## src/rtl/alu_arbiter.sv

```systemverilog
// Round-robin arbiter sharing one single-cycle ALU between two requesters.
// Each requester owns a one-entry result slot with a valid/ready response channel.
module alu_arbiter (
  input  logic        i_clk,
  input  logic        i_reset,
  // requester 0
  input  logic        i_req0_valid,
  output logic        o_req0_ready,
  input  logic [31:0] i_req0_op_a,
  input  logic [31:0] i_req0_op_b,
  input  logic [3:0]  i_req0_alu_op,
  output logic        o_rsp0_valid,
  input  logic        i_rsp0_ready,
  output logic [31:0] o_rsp0_data,
  // requester 1
  input  logic        i_req1_valid,
  output logic        o_req1_ready,
  input  logic [31:0] i_req1_op_a,
  input  logic [31:0] i_req1_op_b,
  input  logic [3:0]  i_req1_alu_op,
  output logic        o_rsp1_valid,
  input  logic        i_rsp1_ready,
  output logic [31:0] o_rsp1_data,
  output logic        o_last_grant
);

  localparam logic [3:0] OpAdd  = 4'd0;
  localparam logic [3:0] OpSub  = 4'd1;
  localparam logic [3:0] OpSlt  = 4'd2;
  localparam logic [3:0] OpSltu = 4'd3;
  localparam logic [3:0] OpXor  = 4'd4;
  localparam logic [3:0] OpOr   = 4'd5;
  localparam logic [3:0] OpAnd  = 4'd6;
  localparam logic [3:0] OpSll  = 4'd7;
  localparam logic [3:0] OpSrl  = 4'd8;
  localparam logic [3:0] OpSra  = 4'd9;

  logic        rsp0_valid_q, rsp0_valid_d;
  logic        rsp1_valid_q, rsp1_valid_d;
  logic [31:0] rsp0_data_q, rsp0_data_d;
  logic [31:0] rsp1_data_q, rsp1_data_d;
  logic        last_grant_q, last_grant_d;

  logic        elig0, elig1;
  logic        gnt0, gnt1;
  logic [31:0] alu_a, alu_b, alu_res;
  logic [3:0]  alu_op;

  // Eligibility and round-robin grant; nothing is granted while reset is held.
  always_comb begin
    elig0 = i_req0_valid && (!rsp0_valid_q || i_rsp0_ready) && !i_reset;
    elig1 = i_req1_valid && (!rsp1_valid_q || i_rsp1_ready) && !i_reset;
    // On contention the requester that did not win last time goes first.
    gnt0  = elig0 && (!elig1 || last_grant_q);
    gnt1  = elig1 && (!elig0 || !last_grant_q);
  end

  assign o_req0_ready = gnt0;
  assign o_req1_ready = gnt1;

  // Operand mux in front of the shared ALU.
  always_comb begin
    alu_a  = i_req0_op_a;
    alu_b  = i_req0_op_b;
    alu_op = i_req0_alu_op;
    if (gnt1) begin
      alu_a  = i_req1_op_a;
      alu_b  = i_req1_op_b;
      alu_op = i_req1_alu_op;
    end
  end

  // Single-cycle ALU; undefined opcodes return zero.
  always_comb begin
    alu_res = 32'd0;
    case (alu_op)
      OpAdd:   alu_res = alu_a + alu_b;
      OpSub:   alu_res = alu_a - alu_b;
      OpSlt:   alu_res = {31'd0, $signed(alu_a) < $signed(alu_b)};
      OpSltu:  alu_res = {31'd0, alu_a < alu_b};
      OpXor:   alu_res = alu_a ^ alu_b;
      OpOr:    alu_res = alu_a | alu_b;
      OpAnd:   alu_res = alu_a & alu_b;
      OpSll:   alu_res = alu_a << alu_b[4:0];
      OpSrl:   alu_res = alu_a >> alu_b[4:0];
      OpSra:   alu_res = $unsigned($signed(alu_a) >>> alu_b[4:0]);
      default: alu_res = 32'd0;
    endcase
  end

  // Result slot and round-robin pointer next state; a new result beats a drain.
  always_comb begin
    rsp0_valid_d = rsp0_valid_q;
    rsp0_data_d  = rsp0_data_q;
    rsp1_valid_d = rsp1_valid_q;
    rsp1_data_d  = rsp1_data_q;
    last_grant_d = last_grant_q;
    if (gnt0) begin
      rsp0_valid_d = 1'b1;
      rsp0_data_d  = alu_res;
      last_grant_d = 1'b0;
    end else if (rsp0_valid_q && i_rsp0_ready) begin
      rsp0_valid_d = 1'b0;
    end
    if (gnt1) begin
      rsp1_valid_d = 1'b1;
      rsp1_data_d  = alu_res;
      last_grant_d = 1'b1;
    end else if (rsp1_valid_q && i_rsp1_ready) begin
      rsp1_valid_d = 1'b0;
    end
  end

  // State registers; pointer resets to 1 so requester 0 wins the first contest.
  always_ff @(posedge i_clk or posedge i_reset) begin
    if (i_reset) begin
      rsp0_valid_q <= 1'b0;
      rsp1_valid_q <= 1'b0;
      rsp0_data_q  <= 32'd0;
      rsp1_data_q  <= 32'd0;
      last_grant_q <= 1'b1;
    end else begin
      rsp0_valid_q <= rsp0_valid_d;
      rsp1_valid_q <= rsp1_valid_d;
      rsp0_data_q  <= rsp0_data_d;
      rsp1_data_q  <= rsp1_data_d;
      last_grant_q <= last_grant_d;
    end
  end

  assign o_rsp0_valid = rsp0_valid_q;
  assign o_rsp1_valid = rsp1_valid_q;
  assign o_rsp0_data  = rsp0_data_q;
  assign o_rsp1_data  = rsp1_data_q;
  assign o_last_grant = last_grant_q;

endmodule

```

## config.mk

```make
export PLATFORM = ihp-sg13g2
export DESIGN_NAME = alu_arbiter
export DESIGN_NICKNAME = d
export VERILOG_FILES = /design/src/rtl/alu_arbiter.sv
export SDC_FILE = /design/constraint.sdc
export NUM_CORES = 1
export LEC_CHECK = 0
export BUFFER_PORTS_ARGS = -buffer_cell sg13g2_buf_2
export CORE_ASPECT_RATIO = 2
export CORE_UTILIZATION = 57
export CTS_BUF_LIST = sg13g2_buf_8
export CTS_CLUSTER_SIZE = 5
export DETAILED_ROUTE_END_ITERATION = 16
export GPL_TIMING_DRIVEN = 0
export PLACE_DENSITY = 0.8
export SYNTH_ARGS = -nofsm -noshare
export SYNTH_HDL_FRONTEND = slang
export SYNTH_SLANG_ARGS = --single-unit
```

## constraint.sdc

```tcl
create_clock -name i_clk -period 7.5 [get_ports i_clk]
set_input_delay 1.5 -clock i_clk [delete_from_list [all_inputs] [get_ports i_clk]]
set_output_delay 1.5 -clock i_clk [all_outputs]
set_load 0.02 [all_outputs]
```

==> results of run 1 <==
where the power goes:
group	internal, uW	switching, uW
Sequential	617	35.2
Combinational	410	717
Clock	170	101
layout make-up:
cell class                      count  area, sq um
Multi-Input combinational cell   1649        16600
Clock buffer                       17          401
Timing Repair Buffer              320         2710
Sequential cell                    67         3280
Clock inverter                     13         70.8
Buffer                            262         2360
Fill cell                        2188        13400
Inverter                           63          356
state kept, by name, summed over array words and instances, names as in the netlist:
signal	count
o_last_grant	1
o_rsp0_data	32
o_rsp0_valid	1
o_rsp1_data	32
o_rsp1_valid	1
cells by family (layout without fill, tap and decap cells):
family	count (synthesis)	count (layout)	share of synthesized area [%]
flops	67	67	14.5
buf+inv	325	675	12.0
xor+xnor	72	72	4.62
mux	145	145	11.8
simple gates	753	753	27.4
compound gates	679	679	29.5
worst max-delay path, delay by kind of cell:
family | cells | cell delay [ns]
compound gates | 1 | 0.09
buf+inv | 31 | 3.90
simple gates | 3 | 0.21
synthesized netlist by cell type, drive strengths merged (9+ instances only):
library cell / n / area [sq um]
a21oi: 273 / 2490
o21ai: 269 / 2440
buf: 262 / 2360
nor2: 235 / 1710
nand2: 212 / 1550
mux2: 143 / 2600
dfrbpq: 67 / 3280
inv: 63 / 356
nor3: 51 / 470
xnor2: 50 / 726
nor2b: 49 / 445
a21o: 47 / 597
a221oi: 46 / 668
nand2b: 45 / 414
a22oi: 44 / 477
and2: 44 / 399
nand3: 42 / 381
or2: 28 / 254
xor2: 22 / 319
nor4: 11 / 131
nand3b: 9 / 114
nand4: 9 / 98.0
through the flow:
stage	TNS, ns	utilization [%]
2_1_floorplan	0	-
3_3_place_gp	0	61.5
3_5_place_dp	-29.97	64.3
4_1_cts	0	65.7
5_1_grt	0	65.7
6_report	0	65.7
repair_timing:
item / CTS / global route
hold buffers: 0 / 0
endpoints found under the setup margin: 53 / 1
resized for setup: 19 / 4
placed cells by master (no fill, tap or decap), types with 67 or more instances in the layout:
cell type	Yosys	routed
nor2_1	234	234
mux2_1	142	142
buf_1	162	301
dfrbpq_1	67	67
buf_2	69	240
o21ai_1	269	269
a21oi_1	270	270
inv_1	62	75
nand2_1	210	210
per-layer routing:
| metal | routed length [um] | track usage [%] | vias to the layer above |
|---|---|---|---|
| Metal2 | 32600 | 48.9 | 7955 |
| Metal4 | 23200 | 12.6 | 206 |
| Metal5 | 738 | 0 | - |
| Metal3 | 29600 | 23.8 | 1964 |
| Metal1 | - | - | 7753 |
worst min path at each step:
stage | depth (start not counted) | start | to | slack, ns
floorplan | 2 | o_rsp1_data[24]$_DFFE_PP0P_ | o_rsp1_data[24]$_DFFE_PP0P_ | 0.32
CTS | 2 | o_rsp1_data[16]$_DFFE_PP0P_ | o_rsp1_data[16]$_DFFE_PP0P_ | 0.28
global placement | 2 | o_rsp1_data[1]$_DFFE_PP0P_ | o_rsp1_data[1]$_DFFE_PP0P_ | 0.27
finish | 2 | o_rsp1_data[17]$_DFFE_PP0P_ | o_rsp1_data[17]$_DFFE_PP0P_ | 0.28
global route | 2 | o_rsp1_data[10]$_DFFE_PP0P_ | o_rsp1_data[10]$_DFFE_PP0P_ | 0.30
detailed placement | 2 | o_rsp1_data[10]$_DFFE_PP0P_ | o_rsp1_data[10]$_DFFE_PP0P_ | 0.28
==> qor.yml, run 1 <==
peakVddDrop_mv: 0.844
cts-root-buf: "buf_8"
required_ns: 6.00
htree_levels: 4
grt_pass1_vias: 16100
critPathCaptureType: "output port"
final_antenna_net_count: 0
syn_area_per_cell_sq_um: 11.1
antenna_found_initial: 0
dr_total_vias: 17900
fmax_ghz: 0.138
hp-class: "register to register"
route.detailed.drc: 0
hold_ws_ns: 0.280
first_pass_iters: 9
drv_fanout: 1
r2r_start: "o_rsp1_valid$_DFFE_PP0P_"
gp_congestion: 0.720
power_per_cell_area_mw_per_mm2: 79.6
period_minus_slack_ns: 7.25
cts_tree: "built"
pre_cts_ws_ns: -1.99
cap_violations: 0
reg2reg_to: "o_rsp0_data[6]$_DFFE_PP0P_"
worstSetupStartpointType: "primary input"
grt_max_degree: 17
die_h_um: 317
grt_setup_unrepaired: "false"
crit_start: "i_rsp1_ready"
clock_latency_ns: 0.22
outcome: "finished, violations left"
r2r_slack_ns: 1.89
taps: 0
fin_crit_sh_pct: 96.6
slew_violations: 0
post_drt_wl_per_cell_um: 36.0
grt-ovfl-total: 0
path_common_cell: "buf_4"
slew_headroom_pct: 82.2
cp_slowest_stage_delay_ns: 0.16
leakage_uw: 0.965
drive_above_1_share_pct: 12.9
n_antenna_cell: 0
cts_setup_buffers: 0
tightestPinTransition_ns: 0.447
yosys_warnings: 1
cts_buffers: 17
synth_area_sq_mm: 0.0226
dp_hpwl_mm: 74.8
synthCells: 2041
placed_cells: 2361
io_buffers: 168
clkSinkCount: 67
rows: 74
synth_fp_nets: 2183
path_class: "primary input to output port"
vias_per_cell: 7.48
initial_utilization_pct: 57.6
reg2regPathDepth: 34
area_growth_pct: 14.1
placeableCoreArea_sq_mm: 0.0392
power_uw: 2050
die_w_um: 176
ioPinCount: 211
synthFlopType: "dfrbpq_1"
ys_ff_latch: 67
setup_viol: 0
hold_viol: 0
crit_end: "o_req1_ready"
path_clk_slew_ns: 0.03
crit_arrival_ns: 5.75
die-area_sq_mm: 0.0557
crit_slowest_cell: "buf_4"
clockBufferDepth: 2
fin_skew_ns: 0.00481
critical_path_peak_fanout: 8
drtIter0Drc: 2207
placed_cell_area_sq_mm: 0.0252
fin_ws_ns: 0.253
violations: "fanout limit"
grt_pass1_wl_mm: 123
yosysSeqAreaShare_pct: 14.5
final_area_sq_mm: 0.0258
stdcell_count: 2391
synth_cell_type_count: 39
grtUsageTotal_pct: 20.2
wirelength_mm: 86.1
fin_nets: 2522
No activity file was read; power rests on OpenSTA's default activity.
==> run 2, diff against run 1 <==
Settings changed: REMOVE_ABC_BUFFERS from default to 1.
==> run 2 against run 1 <==
Against the previous run:
- the run still ends with fanout limit unresolved
- clock skew increased by 0.0039 ns
- non-clock buffer count down 151
- sequential power shrank 0.6%
- critical endpoint is now o_rsp0_data[31]$_DFFE_PP0P_
- maximum frequency up 24%
==> qor.yml, run 2 (same netlist as run 1, synthesis figures left out) <==
slew_violations: 0
fin_ws_ns: 1.67
dp_hpwl_mm: 57.8
final_antenna_net_count: 0
min_to: "o_rsp1_data[27]$_DFFE_PP0P_"
regArea_sq_mm: 0.00328
cts_tree: "built"
clkSinkCount: 67
tightestPinTransition_ns: 0.633
ioPinCount: 211
die_w_um: 176
grt_max_degree: 17
postCtsHoldBufs: 0
reg2reg_to: "o_rsp0_data[31]$_DFFE_PP0P_"
hold_viol: 0
leakage_uw: 1.03
initial_utilization_pct: 57.6
outcome: "finished, violations left"
area_growth_pct: 7.15
drtIter0Drc: 1794
reg2regPathDepth: 27
final_common_cell: "a21oi_1"
multiInputGateArea_sq_mm: 0.0166
ctsResizeCount: 0
fin_crit_sh_pct: 77.7
cts-root-buf: "buf_8"
post_drt_wl_per_cell_um: 30.9
grtUsageTotal_pct: 16.3
n_antenna_cell: 0
violations: "fanout limit"
gp_congestion: 0.588
taps: 0
antenna_found_initial: 0
grt_setup_unrepaired: "false"
fin_nets: 2371
setup_viol: 0
die-area_sq_mm: 0.0557
path_class: "primary input to register"
r2r_slack_ns: 2.85
route.detailed.drc: 0
power_per_cell_area_mw_per_mm2: 79.5
slew_headroom_pct: 74.8
fmax_ghz: 0.172
hold_depth: 2
hp-start: "o_rsp1_data[27]$_DFFE_PP0P_"
wirelength_mm: 69.3
htree_levels: 4
final_util_pct: 61.8
placeableCoreArea_sq_mm: 0.0392
rows: 74
placed_cell_area_sq_mm: 0.0237
clockBufferDepth: 2
r2r_start: "o_rsp1_valid$_DFFE_PP0P_"
grt_pass1_vias: 14200
worstSetupStartpointType: "primary input"
grt-ovfl-total: 0
fin_skew_ns: 0.00866
placed_cells: 2210
cts_setup_buffers: 0
die_h_um: 317
peakVddDrop_mv: 3.07
drv_fanout: 1
hp-class: "register to register"
required_ns: 7.61
crit_arrival_ns: 5.94
critPathCaptureType: "register"
stdcell_count: 2240
vias_per_cell: 7.25
most-common-layout-cells: "a21oi_1 (270), o21ai_1 (269), nor2_1 (234)"
first_pass_iters: 6
pre_cts_ws_ns: 1.40
critical_path_peak_fanout: 8
io_buffers: 210
path_clk_slew_ns: 0.03
drive_above_1_share_pct: 10.6
fill_cells: 2343
final.setup.tns_ns: 0
grt_pass1_wl_mm: 102
cap_violations: 0
clock_latency_ns: 0.24
dr_total_vias: 16200
period_minus_slack_ns: 5.83
cts_buffers: 17
final_area_sq_mm: 0.0242
run 2: worst max-delay path, stage by stage:
cell and delay (ns):
buf_2 0.05, nand2b_2 0.08, nand2_2 0.06, nor2_2 0.06, o21ai_1 0.06, buf_1 0.19, buf_1 0.25, inv_8 0.04
buf_1 0.18, buf_1 0.18, buf_1 0.19, buf_1 0.22, buf_1 0.20, buf_1 0.22, mux2_1 0.20, buf_1 0.19
a21oi_1 0.14, nor3_2 0.17, nand3_1 0.15, o21ai_1 0.35, nor3_1 0.17, nor4_1 0.18, a221oi_1 0.12, a21oi_2 0.18
mux2_1 0.21, a221oi_1 0.16, and2_1 0.16, a21oi_1 0.07
run 2: power by group:
group	internal, uW	total [uW]	switching, uW
logic	367	987	619
clock network	170	291	120
registers	616	648	31.6
total	1150	1930	770
run 2: per-layer routing:
layer | wire [um] | GRT usage (%) | up-vias
Metal2 | 30800 | 43.2 | 7310
Metal1 | - | - | 7440
Metal4 | 13200 | 5.33 | 70
Metal3 | 24800 | 20.0 | 1416
Metal5 | 526 | 0.0191 | -
run 2: stage by stage:
stage / hold slack [ns] / total power (uW)
floorplan: 0.322 / 1270
global placement: 0.271 / 1570
detailed placement: 0.275 / 1610
CTS: 0.284 / 1910
global route: 0.297 / 2030
finish: 0.280 / 1930
run 2: area by class of cell:
class,instances,share of cell area [%]
Sequential cell,67,13.6
Multi-Input combinational cell,1649,68.5
Timing Repair Buffer,431,14.5
Clock buffer,17,1.66
Inverter,63,1.47
Clock inverter,13,0.292
run 2: worst max-delay path by stage:
| stage | startpoint | endpoint | depth (start not counted) |
|---|---|---|---|
| 2_1_floorplan | i_rsp0_ready | o_rsp1_data[29]$_DFFE_PP0P_ | 14 |
| 3_3_place_gp | i_rsp0_ready | o_rsp1_data[21]$_DFFE_PP0P_ | 13 |
| 3_5_place_dp | i_rsp1_ready | o_rsp0_data[31]$_DFFE_PP0P_ | 28 |
| 4_1_cts | i_rsp1_ready | o_rsp0_data[31]$_DFFE_PP0P_ | 28 |
| 5_1_grt | i_rsp1_ready | o_rsp1_data[30]$_DFFE_PP0P_ | 28 |
| 6_report | i_rsp1_ready | o_rsp0_data[31]$_DFFE_PP0P_ | 28 |
==> run 3, diff against run 2 <==
Settings changed: CORE_UTILIZATION 57 to 56, PLACE_DENSITY 0.8 to 0.82.
Clock period 7.5 ns to 4.7 ns, I/O delays scaled along.
==> run 3 against run 2 <==
Against the previous run:
- non-clock buffer count grew 20
- register-to-register slack worse by 2.1 ns
- clock power grew 59%
- the run still ends with fanout limit unresolved
- largest power group unchanged
- sequential power up 59%
- sequential cell count is the same
- count of clock-buffer cells in the layout unchanged
- critical endpoint is now o_rsp0_data[19]$_DFFE_PP0P_
==> qor.yml, run 3 (same netlist as run 1, synthesis figures left out) <==
fill_cells: 2330
n_antenna_cell: 0
drtIter0Drc: 1872
cap_violations: 0
gp_congestion: 0.602
htree_levels: 4
die-area_sq_mm: 0.0565
wl_metal2_mm: 30.4
worstSetupStartpointType: "primary input"
clkSinkCount: 67
critical_path_peak_fanout: 8
cts_buffers: 17
power_per_cell_area_mw_per_mm2: 126
ioPinCount: 211
cts_tree: "built"
power_uw: 3090
critPathCaptureType: "register"
fin_skew_ns: 0.00838
cts-root-buf: "buf_8"
path_buf_inv: 12
setup_viol: 0
placeableCoreArea_sq_mm: 0.0396
violations: "fanout limit"
most-common-layout-cells: "o21ai_1 (269), a21oi_1 (268), buf_2 (237)"
drive_above_1_share_pct: 12.3
crit_slowest_cell: "a21oi_1"
grt_pass1_wl_mm: 103
dp_hpwl_mm: 58.3
grt_max_degree: 17
taps: 0
required_ns: 4.81
leakage_uw: 1.05
path_class: "primary input to register"
slew_headroom_pct: 75.7
grt_setup_unrepaired: "false"
crit_arrival_ns: 4.69
tightestPinTransition_ns: 0.609
dr_total_vias: 16200
outcome: "finished, violations left"
final_antenna_net_count: 0
hp-class: "register to register"
metal4_length_mm: 13.8
grt-ovfl-total: 0
rows: 74
die_w_um: 177
critical-path-top-delay-family: "buffers and inverters"
slew_violations: 0
cp_slowest_stage_delay_ns: 0.25
post_drt_wl_per_cell_um: 30.8
drv_fanout: 1
first_pass_iters: 5
wirelength_mm: 69.7
die_h_um: 319
grt_pass1_vias: 14500
initial_utilization_pct: 57.1
antenna_found_initial: 0
fin_nets: 2391
io_buffers: 210
clock_latency_ns: 0.24
final_util_pct: 61.9
period_minus_slack_ns: 4.59
vias_per_cell: 7.18
path_clk_slew_ns: 0.03
area_growth_pct: 8.41
hold_viol: 0
clockBufferDepth: 2
grtUsageTotal_pct: 16.1
route.detailed.drc: 0
wl_metal3_mm: 24.8
fin_crit_sh_pct: 97.6
peakVddDrop_mv: 2.59
final_common_cell: "o21ai_1"
fmax_ghz: 0.218
[run 3: changes by cell type in the layout (fill, tap and decap cells not counted), moves of 2 or more]
cell     previous run  this run
a21oi_1           270       268
a21oi_2             3         5
buf_2             210       237
buf_4               0         5
buf_1             221       208
[run 3: what timing repair did]
item,CTS,global route
hold buffers,0,0
pin swaps,8,6
setup buffers,11,9
gates cloned,0,0
gates resized for setup,16,20
endpoints found under the setup margin,64,51
[run 3: final cells by class]
| cell class | count | area [sq um] | area share (%) |
|---|---|---|---|
| Multi-Input combinational cell | 1649 | 16600 | 67.9 |
| Sequential cell | 67 | 3280 | 13.4 |
| Timing Repair Buffer | 451 | 3760 | 15.3 |
| Clock buffer | 17 | 401 | 1.64 |
| Inverter | 63 | 357 | 1.46 |
| Clock inverter | 13 | 70.8 | 0.289 |
[run 3: worst paths after layout]
check	startpoint	end	slack, ns	depth (start not counted)
hold reg to reg	o_rsp1_data[31]$_DFFE_PP0P_	o_rsp1_data[31]$_DFFE_PP0P_	0.28	2
min in group asynchronous	i_reset	o_rsp1_data[26]$_DFFE_PP0P_	1.13	3
setup reg to reg	o_rsp1_valid$_DFFE_PP0P_	o_rsp0_data[19]$_DFFE_PP0P_	0.73	28
setup / recovery	i_rsp1_ready	o_rsp0_data[19]$_DFFE_PP0P_	0.11	29
hold / removal	o_rsp1_data[31]$_DFFE_PP0P_	o_rsp1_data[31]$_DFFE_PP0P_	0.28	2
max in group asynchronous	i_reset	o_rsp0_data[8]$_DFFE_PP0P_	2.85	6
[run 3: per-stage QoR]
step	hold WS, ns	cell area (sq um)	worst slack, ns	std cells	TNS [ns]
4_1_cts	0.285	24400	0.0277	2252	0
3_3_place_gp	0.271	22100	-5.02	1989	-300.92
3_5_place_dp	0.276	23800	-1.40	2213	-71.77
2_1_floorplan	0.322	20200	-1.93	1779	-105.69
5_1_grt	0.295	24500	0.0105	2260	0
6_report	0.280	24500	0.113	2260	0
[run 3: power breakdown]
group	switching [uW]	total, uW	internal [uW]
combinational	995	1600	603
clock	191	463	271
sequential	49.3	1030	984
total	1230	3090	1860
[run 3: worst register-to-register path, delay by kind of cell, from the launching register on]
family / cells / stage delay, ns
flops: 1 / 0.18
compound gates: 10 / 1.48
simple gates: 7 / 0.48
buf+inv: 11 / 1.68
[run 3: per-layer routing]
layer	track usage, %	part of all wire [%]	vias up
Metal1	-	-	7479
Metal2	41.3	44	7232
Metal3	19.7	36	1432
Metal4	6.16	20	76
Metal5	0.183	0.96	-
